--- src/rtl/cska_pipe_addsub.sv ---
// cska_pipe_addsub: pipelined carry-skip adder/subtractor with valid/ready handshake.
// Latency: result presented STAGES-1 edges after the accepting edge (final stage is the output register).
// Backpressure: global stall, all stages hold while out_valid & !out_ready; in_ready = adv & !rst.
//
// Ports:
//   clk, rst                 rising-edge clock, synchronous active-high reset
//   in_valid/in_ready        operand handshake (a, b, cin, sub)
//   out_valid/out_ready      result handshake (sum, cout, ovf, zero)
//   op_count                 number of delivered results, wraps modulo 2^CNT_W
//
// Each stage handles BPS carry-skip blocks. Operand bits not yet consumed are
// carried forward with the item, and lower sum bits already produced travel
// alongside, so the final stage holds the complete result.
module cska_pipe_addsub #(
  parameter int N          = 32,
  parameter int BLOCK_SIZE = 4,
  parameter int STAGES     = 4,
  parameter int CNT_W      = 32
) (
  input  logic             clk,
  input  logic             rst,
  input  logic             in_valid,
  output logic             in_ready,
  input  logic [N-1:0]     a,
  input  logic [N-1:0]     b,
  input  logic             cin,
  input  logic             sub,
  output logic             out_valid,
  input  logic             out_ready,
  output logic [N-1:0]     sum,
  output logic             cout,
  output logic             ovf,
  output logic             zero,
  output logic [CNT_W-1:0] op_count
);

  localparam int NBLK = N / BLOCK_SIZE;
  localparam int BPS  = (STAGES > 0) ? (NBLK / STAGES) : 1;
  localparam int W    = BPS * BLOCK_SIZE;

  if ((N % BLOCK_SIZE) != 0 || STAGES < 1 || STAGES > NBLK || (NBLK % STAGES) != 0) begin : g_bad_params
    $error("cska_pipe_addsub: illegal N/BLOCK_SIZE/STAGES combination");
  end

  logic         adv;
  logic [N-1:0] b_eff;
  logic         c0;

  // Subtraction is a + ~b + 1; cin acts as a borrow-in, hence the XOR.
  assign b_eff    = sub ? ~b : b;
  assign c0       = cin ^ sub;
  assign adv      = !out_valid | out_ready;
  assign in_ready = adv & !rst;

  for (genvar k = 0; k < STAGES; k++) begin : g_stg
    localparam int LO = k * W;   // lowest bit handled by this stage
    localparam int HI = LO + W;  // first bit above this stage

    logic [N-1:LO] a_in;
    logic [N-1:LO] b_in;
    logic          c_in;
    logic          v_in;
    logic [W-1:0]  s_blk;
    logic          c_out;
    logic [HI-1:0] s_full;

    logic          v_r;
    logic          c_r;
    logic [HI-1:0] s_r;

    if (k == 0) begin : g_src
      assign a_in   = a;
      assign b_in   = b_eff;
      assign c_in   = c0;
      assign v_in   = in_valid & in_ready;
      assign s_full = s_blk;
    end else begin : g_src
      assign a_in   = g_stg[k-1].g_up.a_r;
      assign b_in   = g_stg[k-1].g_up.b_r;
      assign c_in   = g_stg[k-1].c_r;
      assign v_in   = g_stg[k-1].v_r;
      assign s_full = {s_blk, g_stg[k-1].s_r};
    end

    // Ripple inside each block; the block carry-out bypasses the ripple
    // chain when every bit of the block propagates.
    always_comb begin
      logic                  c;
      logic                  cb;
      logic [BLOCK_SIZE-1:0] p;
      s_blk = '0;
      c     = c_in;
      cb    = 1'b0;
      p     = '0;
      for (int j = 0; j < BPS; j++) begin
        cb = c;
        for (int i = 0; i < BLOCK_SIZE; i++) begin
          p[i]                     = a_in[LO + j*BLOCK_SIZE + i] ^ b_in[LO + j*BLOCK_SIZE + i];
          s_blk[j*BLOCK_SIZE + i]  = p[i] ^ cb;
          cb = (a_in[LO + j*BLOCK_SIZE + i] & b_in[LO + j*BLOCK_SIZE + i]) | (p[i] & cb);
        end
        c = (&p) ? c : cb;
      end
      c_out = c;
    end

    always_ff @(posedge clk) begin
      if (rst) begin
        v_r <= 1'b0;
        c_r <= 1'b0;
        s_r <= '0;
      end else if (adv) begin
        v_r <= v_in;
        c_r <= c_out;
        s_r <= s_full;
      end
    end

    if (k < STAGES - 1) begin : g_up
      logic [N-1:HI] a_r;
      logic [N-1:HI] b_r;
      always_ff @(posedge clk) begin
        if (rst) begin
          a_r <= '0;
          b_r <= '0;
        end else if (adv) begin
          a_r <= a_in[N-1:HI];
          b_r <= b_in[N-1:HI];
        end
      end
    end else begin : g_fin
      logic ovf_r;
      logic zero_r;
      // Carry into the MSB is recovered as a^b^sum at that bit.
      always_ff @(posedge clk) begin
        if (rst) begin
          ovf_r  <= 1'b0;
          zero_r <= 1'b0;
        end else if (adv) begin
          ovf_r  <= a_in[N-1] ^ b_in[N-1] ^ s_blk[W-1] ^ c_out;
          zero_r <= (s_full == '0);
        end
      end
    end
  end

  assign out_valid = g_stg[STAGES-1].v_r;
  assign sum       = g_stg[STAGES-1].s_r;
  assign cout      = g_stg[STAGES-1].c_r;
  assign ovf       = g_stg[STAGES-1].g_fin.ovf_r;
  assign zero      = g_stg[STAGES-1].g_fin.zero_r;

  always_ff @(posedge clk) begin
    if (rst) begin
      op_count <= '0;
    end else if (out_valid && out_ready) begin
      op_count <= op_count + 1'b1;
    end
  end

endmodule

--- config.mk ---
export PLATFORM = ihp-sg13g2
export DESIGN_NAME = cska_pipe_addsub
export DESIGN_NICKNAME = d
export VERILOG_FILES = /design/src/rtl/cska_pipe_addsub.sv
export SDC_FILE = /design/constraint.sdc
export NUM_CORES = 1
export LEC_CHECK = 0
export BUFFER_PORTS_ARGS = -buffer_cell sg13g2_buf_1
export CORE_MARGIN = 24
export CORE_UTILIZATION = 40
export CTS_CLUSTER_SIZE = 5
export DETAILED_ROUTE_END_ITERATION = 12
export PLACE_DENSITY = 0.68
export SLEW_MARGIN = 20
export SYNTH_ARGS = -nofsm -noshare
export SYNTH_HDL_FRONTEND = slang
export SYNTH_SLANG_ARGS = --single-unit
--- constraint.sdc ---
create_clock -name clk -period 5.25 [get_ports clk]
set_input_delay 1.05 -clock clk [delete_from_list [all_inputs] [get_ports clk]]
set_output_delay 1.05 -clock clk [all_outputs]
set_load 0.01 [all_outputs]
### Word level (Yosys, flattened, before mapping)

Cells that the tools add are included.
W data, S select, Z words.

* flip-flop bits (word level): 218
* latch bits: 0
* bits in writable memories: 0
* bits in read-only memories: 0
* input port bits: 70
* output and inout port bits: 69
* logic and storage cells: 210
* memories: 0

* $add $sub $neg: 1
* multipliers: 0
* div/mod/pow operators: 0
* $lt $le $gt $ge: 0
* equal/unequal tests: 0
* shift operators: 0
* muxes and demuxes: 9
* bitwise gates (word level): 167
* reduce and logical (&&, ||, !) cells: 12

Operators by type and width (number)
* $xor A1 B1 Y1: 67
* $and A1 B1 Y1: 66
* $or A1 B1 Y1: 33
* $add A32 B1 Y32 const B: 1
* $logic_not A32 Y1: 1
* $mux W32: 1
* $not A32 Y32: 1
* $reduce_and A4 Y1: 8
* $mux W1: 8
* $logic_not A1 Y1: 2
* $logic_and A1 B1 Y1: 1

### Longest topological paths before layout

Gate-level depths: netlist of the first run.

* depth in word-level cells: 21
* depth in mapped cells: 12
* mapped depth without buffers: 9

### Least setup slack after synthesis of the first run

Ideal clock, no wire load.

* kind: input to register
* start: input port out_ready
* end: register op_count[31]
* library setup time: 0.117 ns
* arrival: 2.583 ns
* data required time: 5.133 ns
* slack: 2.551 ns
* cell stages on the path: 12
* buffers on the path: 3
* cell sequence: and4_1 > buf_4 > nand4_1 > nor4_2 > nand3_1 > buf_4 > nor4_2 > and2_1 > buf_8 > nand4_1 > nor3_1 > a21o_1

* word-level cells in the longest chain between the ends: 1

Ends and longest elaborated chain
* start, declared: line 29 `input logic out_ready,`
* $logic_and A1 B1 Y1: line 156 `end else if (out_valid && out_ready) begin`
* end signal, assigned: line 157 `op_count <= op_count + 1'b1;`
* end, declared: line 34 `output logic [CNT_W-1:0] op_count`

Every way passes these cells.
A chain may end at the register's enable or synchronous reset.

### Final worst setup path of the first run

* start: input port out_ready
* end: output port in_ready

* word-level cells in the longest chain between the ends: 2

Ends and longest elaborated chain
* $or A1 B1 Y1: line 52 `assign adv = !out_valid | out_ready;`
* $and A1 B1 Y1: line 53 `assign in_ready = adv & !rst;`
* end, declared: line 23 `output logic in_ready,`

Every way passes these cells.

==> implementation parameters, run 1 <==
Parameter                              Value

Power and ir drop
  Part of the total power dissipated in sequential elements    between 50% and 60%
  Clock share of power    between 40 and 50%
  Sw power    between 0.7 and 0.8 mW
  Pwr Density    roughly 180 nW/µm²
  Switching portion of total power    between 10% and 20%
  Relative contribution of combinational cells to total power    5.0%
  Overall power    4.664 mW
  Peak VDD IR    about 8.3 mV
  Pint    3.896 mW
  Leakage power figure    1637 nW

Drt
  DRC violation count after routing    0
  Metal4 wire length    a little under 600 µm
  Number of iterations in the first detailed-routing pass    5
  Routed length per instance    22.54 µm
  DR WL Metal3    17830 µm
  Number of vias per cell    5.321
  Wirelength, routed    approximately 38000 µm
  WL Metal2    19890 µm
  Via count of the routed design    9045
  Count of nets left with antenna violations after detail routing    0
  Iteration-0 DRC count of the detailed router    between 300 and 400

Layout
  Number of fill cells in the layout    approximately 2.8k
  Multi-input gate area in the final layout    about 8700 µm²
  Most common library cell in the layout ignoring fill and taps    sg13g2_nand2_1
  Area growth from synthesis to layout    24.69%
  N_diodes    0
  Sequential cell area    between 10000 and 15000 µm²
  Fraction of layout cells with a size suffix above 1    3.529%
  Commonest non-fill, non-tap cells in the layout    sg13g2_nand2_1 (307), sg13g2_buf_1 (242), sg13g2_dfrbpq_1 (218), sg13g2_tiehi (218), sg13g2_a21oi_1 (153)
  Net count of the finished layout    roughly 1.8k

Global route
  Number of global-route vias before repair    approximately 9.6k
  Global router's overall resource usage    under 10%
  Initial antenna violation count    0
  Maximum number of pins on one net before global-route repair    9
  Residual overflow from global routing    0
  Global-route wire length before repair    around 60000 µm

Synthesis
  Yosys reg bits    218
  Cells after synthesis    ~1.3k
  Synthesized area per cell    around 16 µm²
  Cell area after technology mapping    just over 20000 µm²
  Number of library cell types mapped by synthesis    30
  Most area-consuming cells after synthesis    sg13g2_dfrbpq_1 (53%), sg13g2_nand2_1 (11%), sg13g2_a21oi_1 (6.9%), sg13g2_nor2_1 (5.0%), sg13g2_xor2_1 (4.4%)
  Area fraction of the dominant cell type after synthesis    52.81%
  Library cell with the largest summed area after synthesis    sg13g2_dfrbpq_1
  Sequential fraction of the synthesis area    a little over half
  Ys Warns    1

Placed design
  Dpl hpwl    30420 µm
  Count of input and output buffers    between 100 and 150
  Last weighted congestion value of the routability-driven placer    roughly 0.52

STA
  Hold Fails Final Rpt    0
  F_max    ~340 MHz
  Minimum clock period after layout    roughly 2.9 ns
  Setup TNS after final layout    0 ns
  Least-Margin Pin Slew    around 0.42 ns
  Worst rel slew slack    83.09%
  Pins over their fanout limit    0
  Total setup violations reported at the end of the flow    0
  RSZ-0062 raised after global routing    false
  Portion of the clock cycle consumed by the worst path in the final layout    55.34%
  Final worst clock skew    0.008632 ns
  Final slew viol count    0

Critical path
  Critical path data arrival time    1.86 ns
  Ordered list of cells on the worst path    buf_1 > nor2b_1 > nor2_1 > buf_1 > buf_1
  Category of cells accounting for the largest share of critical-path delay    buffers and inverters
  Data required time of the worst path    around 4.2 ns
  Critical path class    in2out
  Crit path max fanout    7
  CP peak stage delay    approximately 0.27 ns
  Number of buffer and inverter stages on the critical path    3
  Kind of start point of the critical path    primary input
  Critical path's most frequent cell    sg13g2_buf_1
  Critical Path Sink Type    output port
  Slowest stage cell, crit path    sg13g2_nor2b_1

Clock network
  Gates resized, CTS repair    0
  Setup repair bufs after CTS    0
  Number of clock sinks seen by CTS    218
  Number of levels the H-tree was split into    3
  Clock root buffer master    sg13g2_buf_8
  Clock latency reported for the late side of the worst-skew pair    roughly 0.31 ns
  Clock transition time at the flip-flop clock pins of the worst setup and hold paths    0.02 ns
  TritonCTS clock tree    built
  CTS Hold Buffers Added    0
  Inserted Clock Buffers    53
  Longest Clk Path Bufs    3

Hold path
  HP Class    reg2reg

Status
  Status    finished, final reports clean

Run
  Max-Cap Viols    0

Floorplanning
  Well Taps    0
  Die Width    around 270 µm
  FP Rows    58
  Die height    about 270 µm
  Area of the core    between 40000 and 50000 µm²
  Total I/O pin count    approximately 140
  Effective utilization at floorplan    between 40% and 50%
  Die area    ~74000 µm²
[power by group through the flow]
stage	sequential [mW]	combinational (mW)	clock, mW
final	2.40	0.234	2.03
after floorplan	2.40	0.172	0
after CTS	2.40	0.234	2.05
after global placement	2.41	0.228	0
after detailed placement	2.42	0.232	0
after global routing	2.41	0.268	2.12
[metrics by stage]
step	utilization [%]	worst slack (ns)	cells	hold slack (ns)	area, µm²
final	51.20	2.345	1700	0.2877	25220
after global routing	51.20	2.218	1700	0.2990	25220
after CTS	51.20	2.301	1700	0.2914	25220
after detailed placement	46.33	2.233	1642	0.2863	22820
after global placement	46.33	2.248	1642	0.2818	22820
after floorplan	-	2.551	1497	0.2701	21800
[Yosys cell counts]
cell type and n:
sg13g2_nand2_1 307, sg13g2_dfrbpq_1 218, sg13g2_a21oi_1 153, sg13g2_nor2_1 138, sg13g2_buf_1 94, sg13g2_xor2_1 61
sg13g2_xnor2_1 57, sg13g2_nor3_1 48, sg13g2_o21ai_1 33, sg13g2_nand3_1 29, sg13g2_or2_1 18, sg13g2_inv_1 17
sg13g2_and2_1 13, sg13g2_a21o_1 12, sg13g2_a22oi_1 11, sg13g2_nor4_1 11, sg13g2_a221oi_1 10, sg13g2_nand4_1 9
sg13g2_nand2b_1 8, sg13g2_and3_1 6, sg13g2_nor2b_1 6, sg13g2_nand3b_1 4, sg13g2_or4_1 4, sg13g2_mux2_1 3
sg13g2_and4_1 2, sg13g2_buf_4 2, sg13g2_nor4_2 2, sg13g2_or3_1 2, sg13g2_buf_8 1, sg13g2_tiehi 1
[cell type report]
cell class / count / share of cell area (%)
Sequential cell: 218 / 42.35
Multi-Input combinational cell: 947 / 34.54
Clock buffer: 57 / 9.476
Timing Repair Buffer: 242 / 6.965
Tie cell: 218 / 6.274
Inverter: 17 / 0.3670
Clock inverter: 1 / 0.02878
[state kept, by name, summed over array words and instances, names as in the netlist]
| signal | cells |
|---|---|
| cout | 1 |
| g_stg.c_r | 3 |
| g_stg.g_up.a_r | 48 |
| g_stg.g_up.b_r | 48 |
| g_stg.s_r | 48 |
| g_stg.v_r | 3 |
| op_count | 32 |
| out_valid | 1 |
| ovf | 1 |
| sum | 32 |
| zero | 1 |
[cell families after synthesis]
| group | Yosys count | share of synthesized area (%) |
|---|---|---|
| other | 1 | 0.03589 |
| XOR/XNOR | 118 | 8.470 |
| AO/OA/AOI/OAI | 219 | 10.41 |
| buffers and inverters | 114 | 4.091 |
| AND/OR/NAND/NOR | 607 | 23.92 |
| multiplexers | 3 | 0.2692 |
| flip-flops | 218 | 52.81 |
[per-layer routing]
layer / GRT usage [%] / vias up / part of all wire, %
Metal1: - / 5002 / -
Metal3: 11.52 / 84 / 47
Metal4: 0 / 0 / 1.5
Metal5: 0 / - / 0
Metal2: 16.11 / 3959 / 52
[tightest hold or removal path, delay by kind of cell (launching register included)]
kind               cells  cell delay, ns
DFF                    1            0.17
and+or+nand+nor        1            0.03
AOI/OAI and AO/OA      1            0.05
[final timing paths]
kind / start / to / slack (ns) / depth (start not counted)
min: sum[12]$_SDFFE_PP0P_ / sum[12]$_SDFFE_PP0P_ / 0.29 / 2
max reg2reg: out_valid$_SDFFE_PP0P_ / op_count[31]$_SDFFE_PP0P_ / 3.18 / 9
max: out_ready / in_ready / 2.34 / 5
min reg2reg: sum[12]$_SDFFE_PP0P_ / sum[12]$_SDFFE_PP0P_ / 0.29 / 2
Power figures use the tool's default switching activity.
==> run 2: changes to the inputs <==
--- a/config.mk
+++ b/config.mk
@@ -10,7 +10,7 @@
 export CORE_UTILIZATION = 40
 export CTS_CLUSTER_SIZE = 5
 export DETAILED_ROUTE_END_ITERATION = 12
-export PLACE_DENSITY = 0.68
+export PLACE_DENSITY = 0.71
 export SLEW_MARGIN = 20
 export SYNTH_ARGS = -nofsm -noshare
 export SYNTH_HDL_FRONTEND = slang
==> constraint.sdc (replaced) <==
create_clock -name clk -period 2.6 [get_ports clk]
set_input_delay 0.52 -clock clk [delete_from_list [all_inputs] [get_ports clk]]
set_output_delay 0.52 -clock clk [all_outputs]
set_load 0.01 [all_outputs]
==> run 2 against run 1 <==
Flip-flop and latch count unchanged. Global-route usage increased by 0.17 points. Worst hold slack improved by 0.0041 ns. First-iteration DRC count increased by 26%. Sequential power increased by 100%. Clock power increased by 100%. Non-clock buffer count increased by 4. Critical path type is now in2reg. Critical endpoint is now op_count[31]$_SDFFE_PP0P_. Highest routed layer unchanged.
==> implementation parameters, run 2 (synthesis gave the netlist of run 1 again) <==
Parameter                              Value

Status
  Status    finished, final reports clean

Layout
  Fraction of layout cells with a size suffix above 1    under 10%
  Most common library cell in the layout ignoring fill and taps    sg13g2_nand2_1
  Number of fill cells in the layout    around 2.8k
  Leading registers by flop count    g_stg.g_up.a_r: 48 flops, g_stg.g_up.b_r: 48 flops, g_stg.s_r: 48 flops
  Commonest non-fill, non-tap cells in the layout    sg13g2_nand2_1 (307), sg13g2_buf_1 (246), sg13g2_dfrbpq_1 (218), sg13g2_tiehi (218), sg13g2_a21oi_1 (153)
  Share of the core filled with cells in the final layout    between 50% and 60%
  N_diodes    0
  Net count of the finished layout    1771
  Area growth from synthesis to layout    24.83%

Global route
  Global-route wire length before repair    between 60000 and 70000 µm
  Number of global-route vias before repair    slightly below 10k
  Initial antenna violation count    0
  Maximum number of pins on one net before global-route repair    9
  Global router's overall resource usage    6.970%
  Residual overflow from global routing    0

STA
  Final worst clock skew    0.005350 ns
  Final slew viol count    0
  Pins over their fanout limit    0
  Final worst hold slack    around 0.29 ns
  Worst rel slew slack    83.58%
  Least-Margin Pin Slew    0.4116 ns
  Total setup violations reported at the end of the flow    0
  Portion of the clock cycle consumed by the worst path in the final layout    between 70% and 80%
  RSZ-0062 raised after global routing    false
  F_max    approximately 500 MHz
  Hold Fails Final Rpt    0
  Minimum clock period after layout    2.057 ns
  Setup TNS after final layout    0 ns

Clock network
  Longest Clk Path Bufs    3
  Clock root buffer master    sg13g2_buf_8
  Setup repair bufs after CTS    0
  Clock transition time at the flip-flop clock pins of the worst setup and hold paths    about 0.020 ns
  Inserted Clock Buffers    53
  Clock latency reported for the late side of the worst-skew pair    around 0.31 ns
  TritonCTS clock tree    built
  Number of levels the H-tree was split into    3
  CTS Hold Buffers Added    0
  Number of clock sinks seen by CTS    between 200 and 250
  Gates resized, CTS repair    0

Drt
  Count of nets left with antenna violations after detail routing    0
  Iteration-0 DRC count of the detailed router    approximately 380
  Routed length per instance    ~23 µm
  Number of iterations in the first detailed-routing pass    4
  Via count of the routed design    just over 9k
  Number of vias per cell    around 5.4
  DRC violation count after routing    0
  Wirelength, routed    ~39000 µm

Power and ir drop
  Leakage power figure    approximately 1600 nW
  Overall power    around 9.4 mW
  Pwr Density    373.2 nW/µm²
  Peak VDD IR    roughly 5.4 mV

Floorplanning
  FP Rows    58
  Die Width    approximately 270 µm
  Area of the core    about 49000 µm²
  Total I/O pin count    about 140
  Die area    74450 µm²
  Die height    about 270 µm
  Effective utilization at floorplan    a little over 40%
  Well Taps    0

Critical path
  Slowest stage cell, crit path    sg13g2_nor4_2
  Critical Path Sink Type    register
  CP peak stage delay    approximately 0.24 ns
  Ordered list of cells on the worst path    buf_1 > and4_1 > nand4_1 > nor4_2 > nand3_1 > nor4_2 > and2_1 > nand4_1 > nor3_1 > a21o_1
  Critical path data arrival time    between 2 and 2.5 ns
  Crit path max fanout    5
  Data required time of the worst path    2.79 ns
  Critical path class    in2reg
  Kind of start point of the critical path    primary input
  Flop-to-flop setup slack    between 0.6 and 0.7 ns

Placed design
  Last weighted congestion value of the routability-driven placer    between 0.5 and 0.6
  Count of input and output buffers    about 140
  Dpl hpwl    around 31000 µm

Run
  Max-Cap Viols    0

Hold path
  HP Class    reg2reg
-- run 2: worst paths after layout --
kind / cells after the start / end / from
worst max register to register: 9 / op_count[31]$_SDFFE_PP0P_ / out_valid$_SDFFE_PP0P_
worst min-delay path: 2 / g_stg[0].g_up.a_r[21]$_SDFFE_PP0P_ / g_stg[0].g_up.a_r[21]$_SDFFE_PP0P_
worst min register to register: 2 / g_stg[0].g_up.a_r[21]$_SDFFE_PP0P_ / g_stg[0].g_up.a_r[21]$_SDFFE_PP0P_
worst max-delay path: 10 / op_count[31]$_SDFFE_PP0P_ / out_ready
-- run 2: metal layers --
metal	global-route usage, %	routed length (µm)	vias up	part of all wire, %
Metal5	0	0	-	0
Metal4	0.01163	482	0	1.2
Metal3	11.45	17670	109	45
Metal2	16.97	21160	4077	54
Metal1	-	-	5023	-
-- run 2: through the flow --
| step | std cells | cell area [µm²] | setup slack, ns |
|---|---|---|---|
| CTS | 1704 | 25250 | 0.5437 |
| floorplan | 1497 | 21800 | 0.4305 |
| global placement | 1646 | 22850 | 0.2558 |
| detailed placement | 1646 | 22850 | 0.2067 |
| finish | 1704 | 25250 | 0.5426 |
| global route | 1704 | 25250 | 0.3128 |
-- run 2: cell type report --
type | count | area [µm²] | share of cell area (%)
Clock inverter | 1 | 7.258 | 0.02875
Sequential cell | 218 | 10680 | 42.30
Timing Repair Buffer | 246 | 1785 | 7.072
Multi-Input combinational cell | 947 | 8709 | 34.50
Tie cell | 218 | 1582 | 6.267
Clock buffer | 57 | 2390 | 9.465
Inverter | 17 | 92.53 | 0.3665
-- run 2: report_power, final --
part	internal (mW)	switching (mW)	total, mW
logic	0.192	0.286	0.478
registers	4.76	0.0840	4.84
clock network	2.92	1.18	4.10
total	7.87	1.55	9.42
-- run 2: worst max-delay path, delay by kind of cell --
kind | cells | cell delay (ns)
and+or+nand+nor | 8 | 1.54
buffers and inverters | 1 | 0.10
AOI/OAI and AO/OA | 1 | 0.09
